`src/rtl/clk_gate_pkg.sv`:
```
// Shared types and default constants for the FIFO/ALU clock-gating controller.
package clk_gate_pkg;

  // Encoding matches the gate_state output.
  typedef enum logic [1:0] {
    StRun   = 2'b00,
    StDrain = 2'b01,
    StGated = 2'b10,
    StWake  = 2'b11
  } gate_state_e;

  localparam int unsigned IDLE_THRESH_DEF = 4;
  localparam int unsigned WAKE_HOLD_DEF   = 2;
  localparam int unsigned CNT_W_DEF       = 16;

  localparam int unsigned IDLE_CNT_W = 8;
  localparam int unsigned WAKE_CNT_W = 4;

endpackage

```
`src/rtl/sat_counter.sv`:
```
// Width-parameterised up-counter with enable that holds at all-ones instead of wrapping.
module sat_counter #(
  parameter int unsigned WIDTH = 16
) (
  input  logic             i_clk,
  input  logic             i_rst,
  input  logic             i_en,
  output logic [WIDTH-1:0] o_count
);

  logic [WIDTH-1:0] r_count;

  always_ff @(posedge i_clk) begin
    if (!i_rst) begin
      r_count <= '0;
    end else if (i_en && (r_count != {WIDTH{1'b1}})) begin
      r_count <= r_count + 1'b1;
    end
  end

  assign o_count = r_count;

endmodule

```
`src/rtl/clk_gate_ctrl.sv`:
```
// Idle-driven clock gate controller for the instruction-FIFO/ALU block: gates after a run of
// idle cycles, wakes on raw requests and stalls requesters until the clock is stable again.
module clk_gate_ctrl
  import clk_gate_pkg::*;
#(
  parameter int unsigned IDLE_THRESH = IDLE_THRESH_DEF,
  parameter int unsigned WAKE_HOLD   = WAKE_HOLD_DEF,
  parameter int unsigned CNT_W       = CNT_W_DEF
) (
  input  logic             i_clk,
  input  logic             i_rst,
  input  logic             i_wr_en,
  input  logic             i_rd_en,
  input  logic             i_data_empty,
  input  logic             i_data_full,
  input  logic             i_force_on,
  output logic             o_fifo_wr_en,
  output logic             o_fifo_rd_en,
  output logic             o_clock_disable,
  output logic             o_stall,
  output logic [1:0]       o_gate_state,
  output logic [CNT_W-1:0] o_gated_cycles
);

  localparam logic [IDLE_CNT_W-1:0] IdleLast = IDLE_CNT_W'(IDLE_THRESH - 1);
  localparam logic [WAKE_CNT_W-1:0] WakeLast = WAKE_CNT_W'(WAKE_HOLD - 1);

  gate_state_e           r_state, w_state_d;
  logic [IDLE_CNT_W-1:0] r_idle_cnt, w_idle_cnt_d;
  logic [WAKE_CNT_W-1:0] r_wake_cnt, w_wake_cnt_d;
  logic                  w_act;
  logic                  w_wake_req;
  logic                  w_stall;

  // Requests blocked by FIFO status do no useful work, so they count as idle.
  assign w_act = (i_wr_en & ~i_data_full) | (i_rd_en & ~i_data_empty) | i_force_on;
  // FIFO flags are stale while gated, so wake on the raw requests.
  assign w_wake_req = i_wr_en | i_rd_en | i_force_on;

  always_ff @(posedge i_clk) begin
    if (!i_rst) begin
      r_state    <= StRun;
      r_idle_cnt <= '0;
      r_wake_cnt <= '0;
    end else begin
      r_state    <= w_state_d;
      r_idle_cnt <= w_idle_cnt_d;
      r_wake_cnt <= w_wake_cnt_d;
    end
  end

  always_comb begin
    w_state_d    = r_state;
    w_idle_cnt_d = r_idle_cnt;
    w_wake_cnt_d = r_wake_cnt;
    unique case (r_state)
      StRun: begin
        if (w_act) begin
          w_idle_cnt_d = '0;
        end else begin
          w_state_d    = StDrain;
          w_idle_cnt_d = IDLE_CNT_W'(1);
        end
      end
      StDrain: begin
        if (w_act) begin
          w_state_d    = StRun;
          w_idle_cnt_d = '0;
        end else if (r_idle_cnt == IdleLast) begin
          w_state_d    = StGated;
          w_idle_cnt_d = '0;
        end else begin
          w_idle_cnt_d = r_idle_cnt + 1'b1;
        end
      end
      StGated: begin
        if (w_wake_req) begin
          w_state_d    = StWake;
          w_wake_cnt_d = '0;
        end
      end
      StWake: begin
        // Idle detection and force_on are ignored until the hold completes.
        if (r_wake_cnt == WakeLast) begin
          w_state_d    = StRun;
          w_wake_cnt_d = '0;
        end else begin
          w_wake_cnt_d = r_wake_cnt + 1'b1;
        end
      end
      default: w_state_d = StRun;
    endcase
  end

  assign w_stall         = (r_state == StGated) | (r_state == StWake);
  assign o_stall         = w_stall;
  assign o_clock_disable = (r_state == StGated);
  assign o_gate_state    = r_state;
  assign o_fifo_wr_en    = i_wr_en & ~w_stall & ~i_data_full;
  assign o_fifo_rd_en    = i_rd_en & ~w_stall & ~i_data_empty;

  sat_counter #(
    .WIDTH (CNT_W)
  ) u_gated_cnt (
    .i_clk   (i_clk),
    .i_rst   (i_rst),
    .i_en    (r_state == StGated),
    .o_count (o_gated_cycles)
  );

endmodule

```
`config.mk`:
```
export PLATFORM = ihp-sg13g2
export DESIGN_NAME = clk_gate_ctrl
export DESIGN_NICKNAME = d
export VERILOG_FILES = /design/src/rtl/clk_gate_pkg.sv /design/src/rtl/sat_counter.sv /design/src/rtl/clk_gate_ctrl.sv
export SDC_FILE = /design/constraint.sdc
export NUM_CORES = 1
export LEC_CHECK = 0
export BUFFER_PORTS_ARGS = -buffer_cell sg13g2_buf_2
export CAP_MARGIN = 20
export CELL_PAD_IN_SITES_DETAIL_PLACEMENT = 0
export CELL_PAD_IN_SITES_GLOBAL_PLACEMENT = 1
export CORE_MARGIN = 20
export CORE_UTILIZATION = 45
export CTS_CLUSTER_SIZE = 7
export DETAILED_ROUTE_END_ITERATION = 8
export PLACE_DENSITY = 0.85
export SLEW_MARGIN = 20
export SYNTH_ARGS = -nofsm -noshare
export SYNTH_HDL_FRONTEND = slang
export SYNTH_HIERARCHICAL = 1
export SYNTH_SLANG_ARGS = --single-unit
```
`constraint.sdc`:
```
create_clock -name i_clk -period 1.7 [get_ports i_clk]
set_clock_uncertainty 0.15 [all_clocks]
set_input_delay 0.255 -clock i_clk [delete_from_list [all_inputs] [get_ports i_clk]]
set_output_delay 0.255 -clock i_clk [all_outputs]
set_load 0.005 [all_outputs]
```
==> impl_results.md, run 1 <==
* HPWL after DPL at 3.966 mm
* Post-CTS Hold Buffers at 0
* Worst reg2reg endpoint: u_gated_cnt/o_count[14]
* Starting Density at 0.4681
* WHS at 106.5 ps
* Hold path depth at 3
* Layout cell share with drive strength beyond 1 at 0.1699
* Clock latency on the worst-skew pair at ~220 ps
* Worst hold start: i_rst
* Status: completed
* Yosys top cell area share at 0.4848
* Top_reg_cell synth: dfrbpq_1
* R2r startpoint: o_gate_state[1]
* Vias/cell at 5.510
* Dpl cell area at 3480 µm²
* CTS tree: done
* Port Buffers at 28
* DRT iter0 DRCs at 66
* PwrDens at 382.8 nW/µm²
* Reg-to-reg slack, setup at between 200 and 250 ps
* Slew Limit Fails at 0
* Design area at 3625 µm²
* Syn. warnings at 4
* Max-fanout violation count at 0
* Fin crit period at 1457 ps
* Setup_tns at 0 ps
* Pin count of the biggest net entering global routing at 9
* Area delta synth->final at 19.57%
* Max-Cap Viols at 0
* Endpoints failing setup at 0
* GRT Total Usage at 0.05175
* # DRC at 0
* Antenna violations before repair at 0
* Synth area leaders: dfrbpq_1 (48%), a21oi_1 (5.4%), nor2_1 (4.8%)
* Sequential share of the synthesized area at 0.4848
* First-pass GRT wire length at 8.330 mm
* Tcrit/Tclk final at 0.8571
* Post-route ant nets at 0
* RSZ-0062 raised after global routing: false
* Site row count at 21
* Crit Path Max Fanout at 7
* Die Area at between 10000 and 15000 µm²
* Worst setup EP type: flop
* Slew @ Worst Pin at 366.0 ps
* Nets at ~270
* Grt total ovfl at 0
* Total CTS buffers at 9
* Mapped Cells at between 150 and 200
* Max-slew headroom at 0.8540
* Post-Route WL at 5.079 mm
* Vias in the first global route at around 1.4k
* Critical path class: flop to flop
* Ant. Diodes at 0
* Critical Path AT at 1410 ps
* Root buffer cell: buf_4
* Final hold violations at 0
* Gpl congestion at 0.5128
* Postcts setup bufs at 0
* Number of tapcells at 0
* R2R cell count at 6
* WL/cell at 19.61 µm
* CP required at 1650 ps
* Io pins at 29
* Hold Path End: r_idle_cnt[2]
* Sink Count at 30
* Vias at 1427
* Most frequent cells in the layout: dfrbpq_1 (30), tiehi (30), buf_2 (28), nor2_1 (19), a21oi_1 (18)
* CTS max path bufs at 2
* Core ar. at 6477 µm²
* H-tree depth at 3
* Highest clock rate at 686.3 MHz
* Hold crit path type: primary input to flop
* Area leader, netlist: dfrbpq_1
* Yosys reg bits at 30
* Die X at 122.1 µm
* Clock transition at the registers of the reported paths at about 40 ps
* Mapped Area at 3032 µm²
* Max VDD drop at between 3 and 4 mV
* Avg Cell Area, Syn at 15.87 µm²
* Pleak at 0.1888 µW
* Die H at 122.1 µm
* Netlist cell types at 29
* Worst Setup Start Kind: flop
* Drt first pass iters at 4
==> cells in the mapped netlist (2+ instances only) <==
cell type  number
nor2b_1         5
buf_1           2
inv_1          10
nand2_1        17
mux2_1          3
xnor2_1         5
nor2_1         20
nand3_1         7
nor4_1          2
a21oi_1        18
and3_1          5
a221oi_1        2
and4_1          6
nor2b_2         2
nor3_1          7
tiehi           2
nand3b_1        2
o21ai_1        16
nand4_1        11
nor3_2          2
dfrbpq_1       30
a22oi_1         2
and2_1          9
==> cell families after synthesis <==
| logic type | count (synthesis) | share of synthesized area |
|---|---|---|
| compound gates | 39 | 0.1227 |
| flops | 30 | 0.4848 |
| mux | 3 | 0.01795 |
| other cells | 2 | 0.004788 |
| simple gates | 99 | 0.3154 |
| xor+xnor | 5 | 0.02394 |
| buf+inv | 13 | 0.03052 |
==> layout make-up <==
type	instances	area, µm²
Fill cell	382	2852
Sequential cell	30	1470
Multi-Input combinational cell	146	1459
Timing Repair Buffer	32	283.0
Tie cell	30	217.7
Clock buffer	9	130.6
Inverter	10	54.43
Clock inverter	2	10.89
==> where the power goes <==
group	switching [µW]	total, µW	internal (µW)
Clock	161	357	196
Combinational	36.4	59.8	23.4
Sequential	7.41	971	963
Total	204	1390	1180
==> worst max-delay path: stages, from the launching register on <==
cell and delay [ps]:
dfrbpq_1 220, inv_1 110, nor2_2 160, nand4_1 140, nor4_1 340, nand3b_1 140
nor2b_1 90
==> routing by layer <==
layer | vias to the layer above | track usage | wire length (µm)
Metal5 | - | 0 | 0
Metal4 | 0 | 0 | 23
Metal3 | 6 | 0.08342 | 2262
Metal2 | 610 | 0.1290 | 2794
Metal1 | 811 | - | -
==> what timing repair did <==
action                     4_1_cts  5_1_grt
resized for setup                0        1
hold endpoints to repair         0        0
setup endpoints to repair        0        2
==> state kept, by name, indices dropped and copies added, names as in the netlist <==
name                 cells
u_gated_cnt/o_count     16
r_idle_cnt               8
r_wake_cnt               4
o_gate_state             2
==> worst max path at each step <==
stage                               to            start  slack, ps
6_report       u_gated_cnt/o_count[14]  o_gate_state[1]        240
3_3_place_gp   u_gated_cnt/o_count[14]  o_gate_state[1]        190
4_1_cts        u_gated_cnt/o_count[14]  o_gate_state[1]        140
3_5_place_dp   u_gated_cnt/o_count[14]  o_gate_state[1]        150
2_1_floorplan   u_gated_cnt/o_count[7]  o_gate_state[1]        280
5_1_grt        u_gated_cnt/o_count[13]  o_gate_state[1]        110
==> stage by stage <==
step,util,total power [µW],cells,setup slack [ps]
after floorplan,-,1018,219,275.5
after global placement,0.5373,1040,248,192.3
after detailed placement,0.5373,1040,248,151.5
after CTS,0.5591,1405,259,140.6
after global routing,0.5597,1442,259,110.2
final,0.5597,1388,259,242.9
Power figures use the tool's default switching activity.
==> inputs of run 2 (changes only) <==
- CORE_UTILIZATION: 45 -> 46
- CTS_BUF_LIST: default -> sg13g2_buf_8
- PLACE_DENSITY: 0.85 -> 0.86
- SYNTH_HIERARCHICAL: 1 -> default
==> run 2 against run 1 <==
Final cell count grew 7.3%. Global-route usage is 0.40 points higher. Sequential power shrank 0.4%. Combinational power is 4.0% higher. Register-to-register slack improved by 130 ps. Count of clock-buffer cells in the layout unchanged. Clock power grew 68%. Via count rose by 11%. Synthesized cell count is 9.9% higher. Critical path depth shrank 2. Flip-flop and latch count did not move. Critical endpoint is now o_fifo_wr_en.
==> impl_results.md, run 2 <==
* Status: completed (unchanged)
* Post-Route WL at 5.826 mm (was 5.079 mm)
* Fin crit period at 1360 ps (was 1457 ps)
* CTS tree: done (unchanged)
* GRT Total Usage at 0.05571 (was 0.05175)
* Internal power at 1376 µW (was 1183 µW)
* Slew @ Worst Pin at 347.1 ps (was 366.0 ps)
* Post-Route Utilization at 0.5882 (was 0.5597)
* Worst setup EP type: primary output (was flop)
* Mapped Area at 3213 µm² (was 3032 µm²)
* Clock Power Share at 0.368 (was 0.257)
* Sw Pwr at 253.3 µW (was 204.4 µW)
* CP required at 1290 ps (was 1650 ps)
* Pin count of the biggest net entering global routing at 9 (unchanged)
* Post-cts sizing count at 0 (unchanged)
* Die H at 123.6 µm (was 122.1 µm)
* Pleak at 0.1818 µW (was 0.1888 µW)
* WL/cell at 20.96 µm (was 19.61 µm)
* Site row count at 21 (unchanged)
* RSZ-0062 raised after global routing: false (unchanged)
* Clock latency on the worst-skew pair at 170 ps (was 220 ps)
* DRT iter0 DRCs at 135 (was 66)
* Most frequent cells in the layout: dfrbpq_1 (30), tiehi (30), buf_2 (29), nor2_1 (22), a21oi_1 (19) (was dfrbpq_1 (30), tiehi (30), buf_2 (28), nor2_1 (19), a21oi_1 (18))
* First-pass GRT wire length at 9.612 mm (was 8.330 mm)
* Endpoints failing setup at 0 (unchanged)
* Vias/cell at 5.723 (was 5.510)
* Critical Path AT at 960 ps (was 1410 ps)
* Total power at 1629 µW (was 1388 µW)
* Combinational Power Share at 0.038 (was 0.043)
* Gpl congestion at 0.5111 (was 0.5128)
* Crit Path Max Fanout at 8 (was 7)
* Ant. Diodes at 0 (unchanged)
* Synth area leaders: dfrbpq_1 (46%), mux2_1 (5.6%), a21oi_1 (5.4%) (was dfrbpq_1 (48%), a21oi_1 (5.4%), nor2_1 (4.8%))
* Grt total ovfl at 0 (unchanged)
* Top_reg_cell synth: dfrbpq_1 (unchanged)
* Mapped Cells at 210 (was 191)
* Tcrit/Tclk final at 0.8001 (was 0.8571)
* Max reg flops at 16 (unchanged)
* CTS max path bufs at 2 (unchanged)
* Vias at 1591 (was 1427)
* Crit path buf inv count at 3 (was 1)
* Sequential share of the synthesized area at 0.4574 (was 0.4848)
* Yosys top cell area share at 0.4574 (was 0.4848)
* Flop pwr share at 0.593 (was 0.699)
* Post-route ant nets at 0 (unchanged)
* PwrDens at 420.2 nW/µm² (was 382.8 nW/µm²)
* Total CTS buffers at 9 (unchanged)
* Core ar. at 6592 µm² (was 6477 µm²)
* Netlist cell types at 32 (was 29)
* Drt first pass iters at 4 (unchanged)
* Yosys reg bits at 30 (unchanged)
* Area leader, netlist: dfrbpq_1 (unchanged)
* Number of tapcells at 0 (unchanged)
* CP peak stage delay at 270 ps (was 340 ps)
* Die Area at 15270 µm² (was 14900 µm²)
* Crit-path slowest cell: dfrbpq_1 (was nor4_1)
* Avg Cell Area, Syn at 15.30 µm² (was 15.87 µm²)
* Post-CTS Hold Buffers at 0 (unchanged)
* Top-count cell post-synth: dfrbpq_1 (unchanged)
* Syn. warnings at 1 (was 4)
* Final hold violations at 0 (unchanged)
* Layout cell share with drive strength beyond 1 at 0.1547 (was 0.1699)
* Antenna violations before repair at 0 (unchanged)
* Port Buffers at 28 (unchanged)
* Nets at 285 (was 266)
* Area delta synth->final at 20.67% (was 19.57%)
* Max-slew headroom at 0.8616 (was 0.8540)
* HPWL after DPL at 4.427 mm (was 3.966 mm)
* Highest clock rate at 735.2 MHz (was 686.3 MHz)
* Sw Share at 0.1555 (was 0.1473)
* Worst Setup Start Kind: flop (unchanged)
* Synth cell count leaders: dfrbpq_1 (30), nor2_1 (22), a21oi_1 (19) (was dfrbpq_1 (30), nor2_1 (20), a21oi_1 (18))
* Vias in the first global route at 1562 (was 1412)
* Max-Cap Viols at 0 (unchanged)
* Hold crit path type: flop to flop (was primary input to flop)
* Critical path class: flop to primary output (was flop to flop)
* H-tree depth at 3 (unchanged)
* Crit path max-delay family: buffers and inverters (was simple AND/OR/NAND/NOR gates)
* Root buffer cell: buf_8 (was buf_4)
* Max-fanout violation count at 0 (unchanged)
* Cell Chain, Critical Path: buf_1 > inv_1 > and2_1 > buf_2 (was inv_1 > nor2_2 > nand4_1 > nor4_1 > nand3b_1 > nor2b_1)
* Slew Limit Fails at 0 (unchanged)
* Max VDD drop at 3.834 mV (was 3.094 mV)
* Sink Count at 30 (unchanged)
* # DRC at 0 (unchanged)
* Setup_tns at 0 ps (unchanged)
* Starting Density at 0.4875 (was 0.4681)
* Postcts setup bufs at 0 (unchanged)
* Clock transition at the registers of the reported paths at 30 ps (was 40 ps)
* Io pins at 29 (unchanged)
* Die X at 123.6 µm (was 122.1 µm)
[run 2: final timing paths]
kind / end / slack [ps] / from / cells after the start
min reg2reg: r_wake_cnt[0] / 150 / r_wake_cnt[0] / 2
max reg2reg: u_gated_cnt.o_count[10] / 370 / o_gate_state[1] / 4
min: r_wake_cnt[0] / 150 / r_wake_cnt[0] / 2
max: o_fifo_wr_en / 340 / o_gate_state[1] / 4
[run 2: logic make-up (layout without fill, tap and decap cells)]
family	after synthesis	in the layout	share of synthesized area
simple gates	113	113	0.3320
compound gates	33	33	0.09710
mux	10	10	0.05647
xor+xnor	1	1	0.004517
buf+inv	22	61	0.05026
other cells	1	30	0.002259
flops	30	30	0.4574
[run 2: worst min-delay path, stage by stage (launching register included)]
cell and delay, ps:
dfrbpq_1 180, a21oi_1 50, nor3_1 30
[run 2: metrics by stage]
step / instances / setup slack, ps / hold WS [ps] / cell area, µm²
floorplan: 239 / 467.1 / 122.5 / 3424
global placement: 267 / 355.5 / 139.1 / 3654
detailed placement: 267 / 363.9 / 140.3 / 3654
CTS: 278 / 335.5 / 144.2 / 3877
global route: 278 / 270.9 / 158.5 / 3877
finish: 278 / 339.9 / 145.9 / 3877
[run 2: layout make-up]
class	count	area [µm²]
multi-input combinational	157	1575
fill	389	2714
sequential	30	1470
tie	30	217.7
clock inverter	2	10.89
timing repair buffer	37	321.1
inverter	13	70.76
clock buffer	9	212.3
[run 2: power by group through the flow]
stage                     registers, µW  clock network (µW)  logic [µW]
after detailed placement            975                   0        61.8
after CTS                           967                 612        62.1
after floorplan                     974                   0        40.0
final                               967                 600        62.2
after global placement              974                   0        61.2
after global routing                967                 646        71.1
[run 2: per-layer routing]
layer,part of all wire,routed length [µm],vias up,track usage
Metal5,0,0,-,0
Metal2,0.54,3146,693,0.1481
Metal1,-,-,863,-
Metal4,0.027,160,0,0
Metal3,0.43,2519,35,0.08291
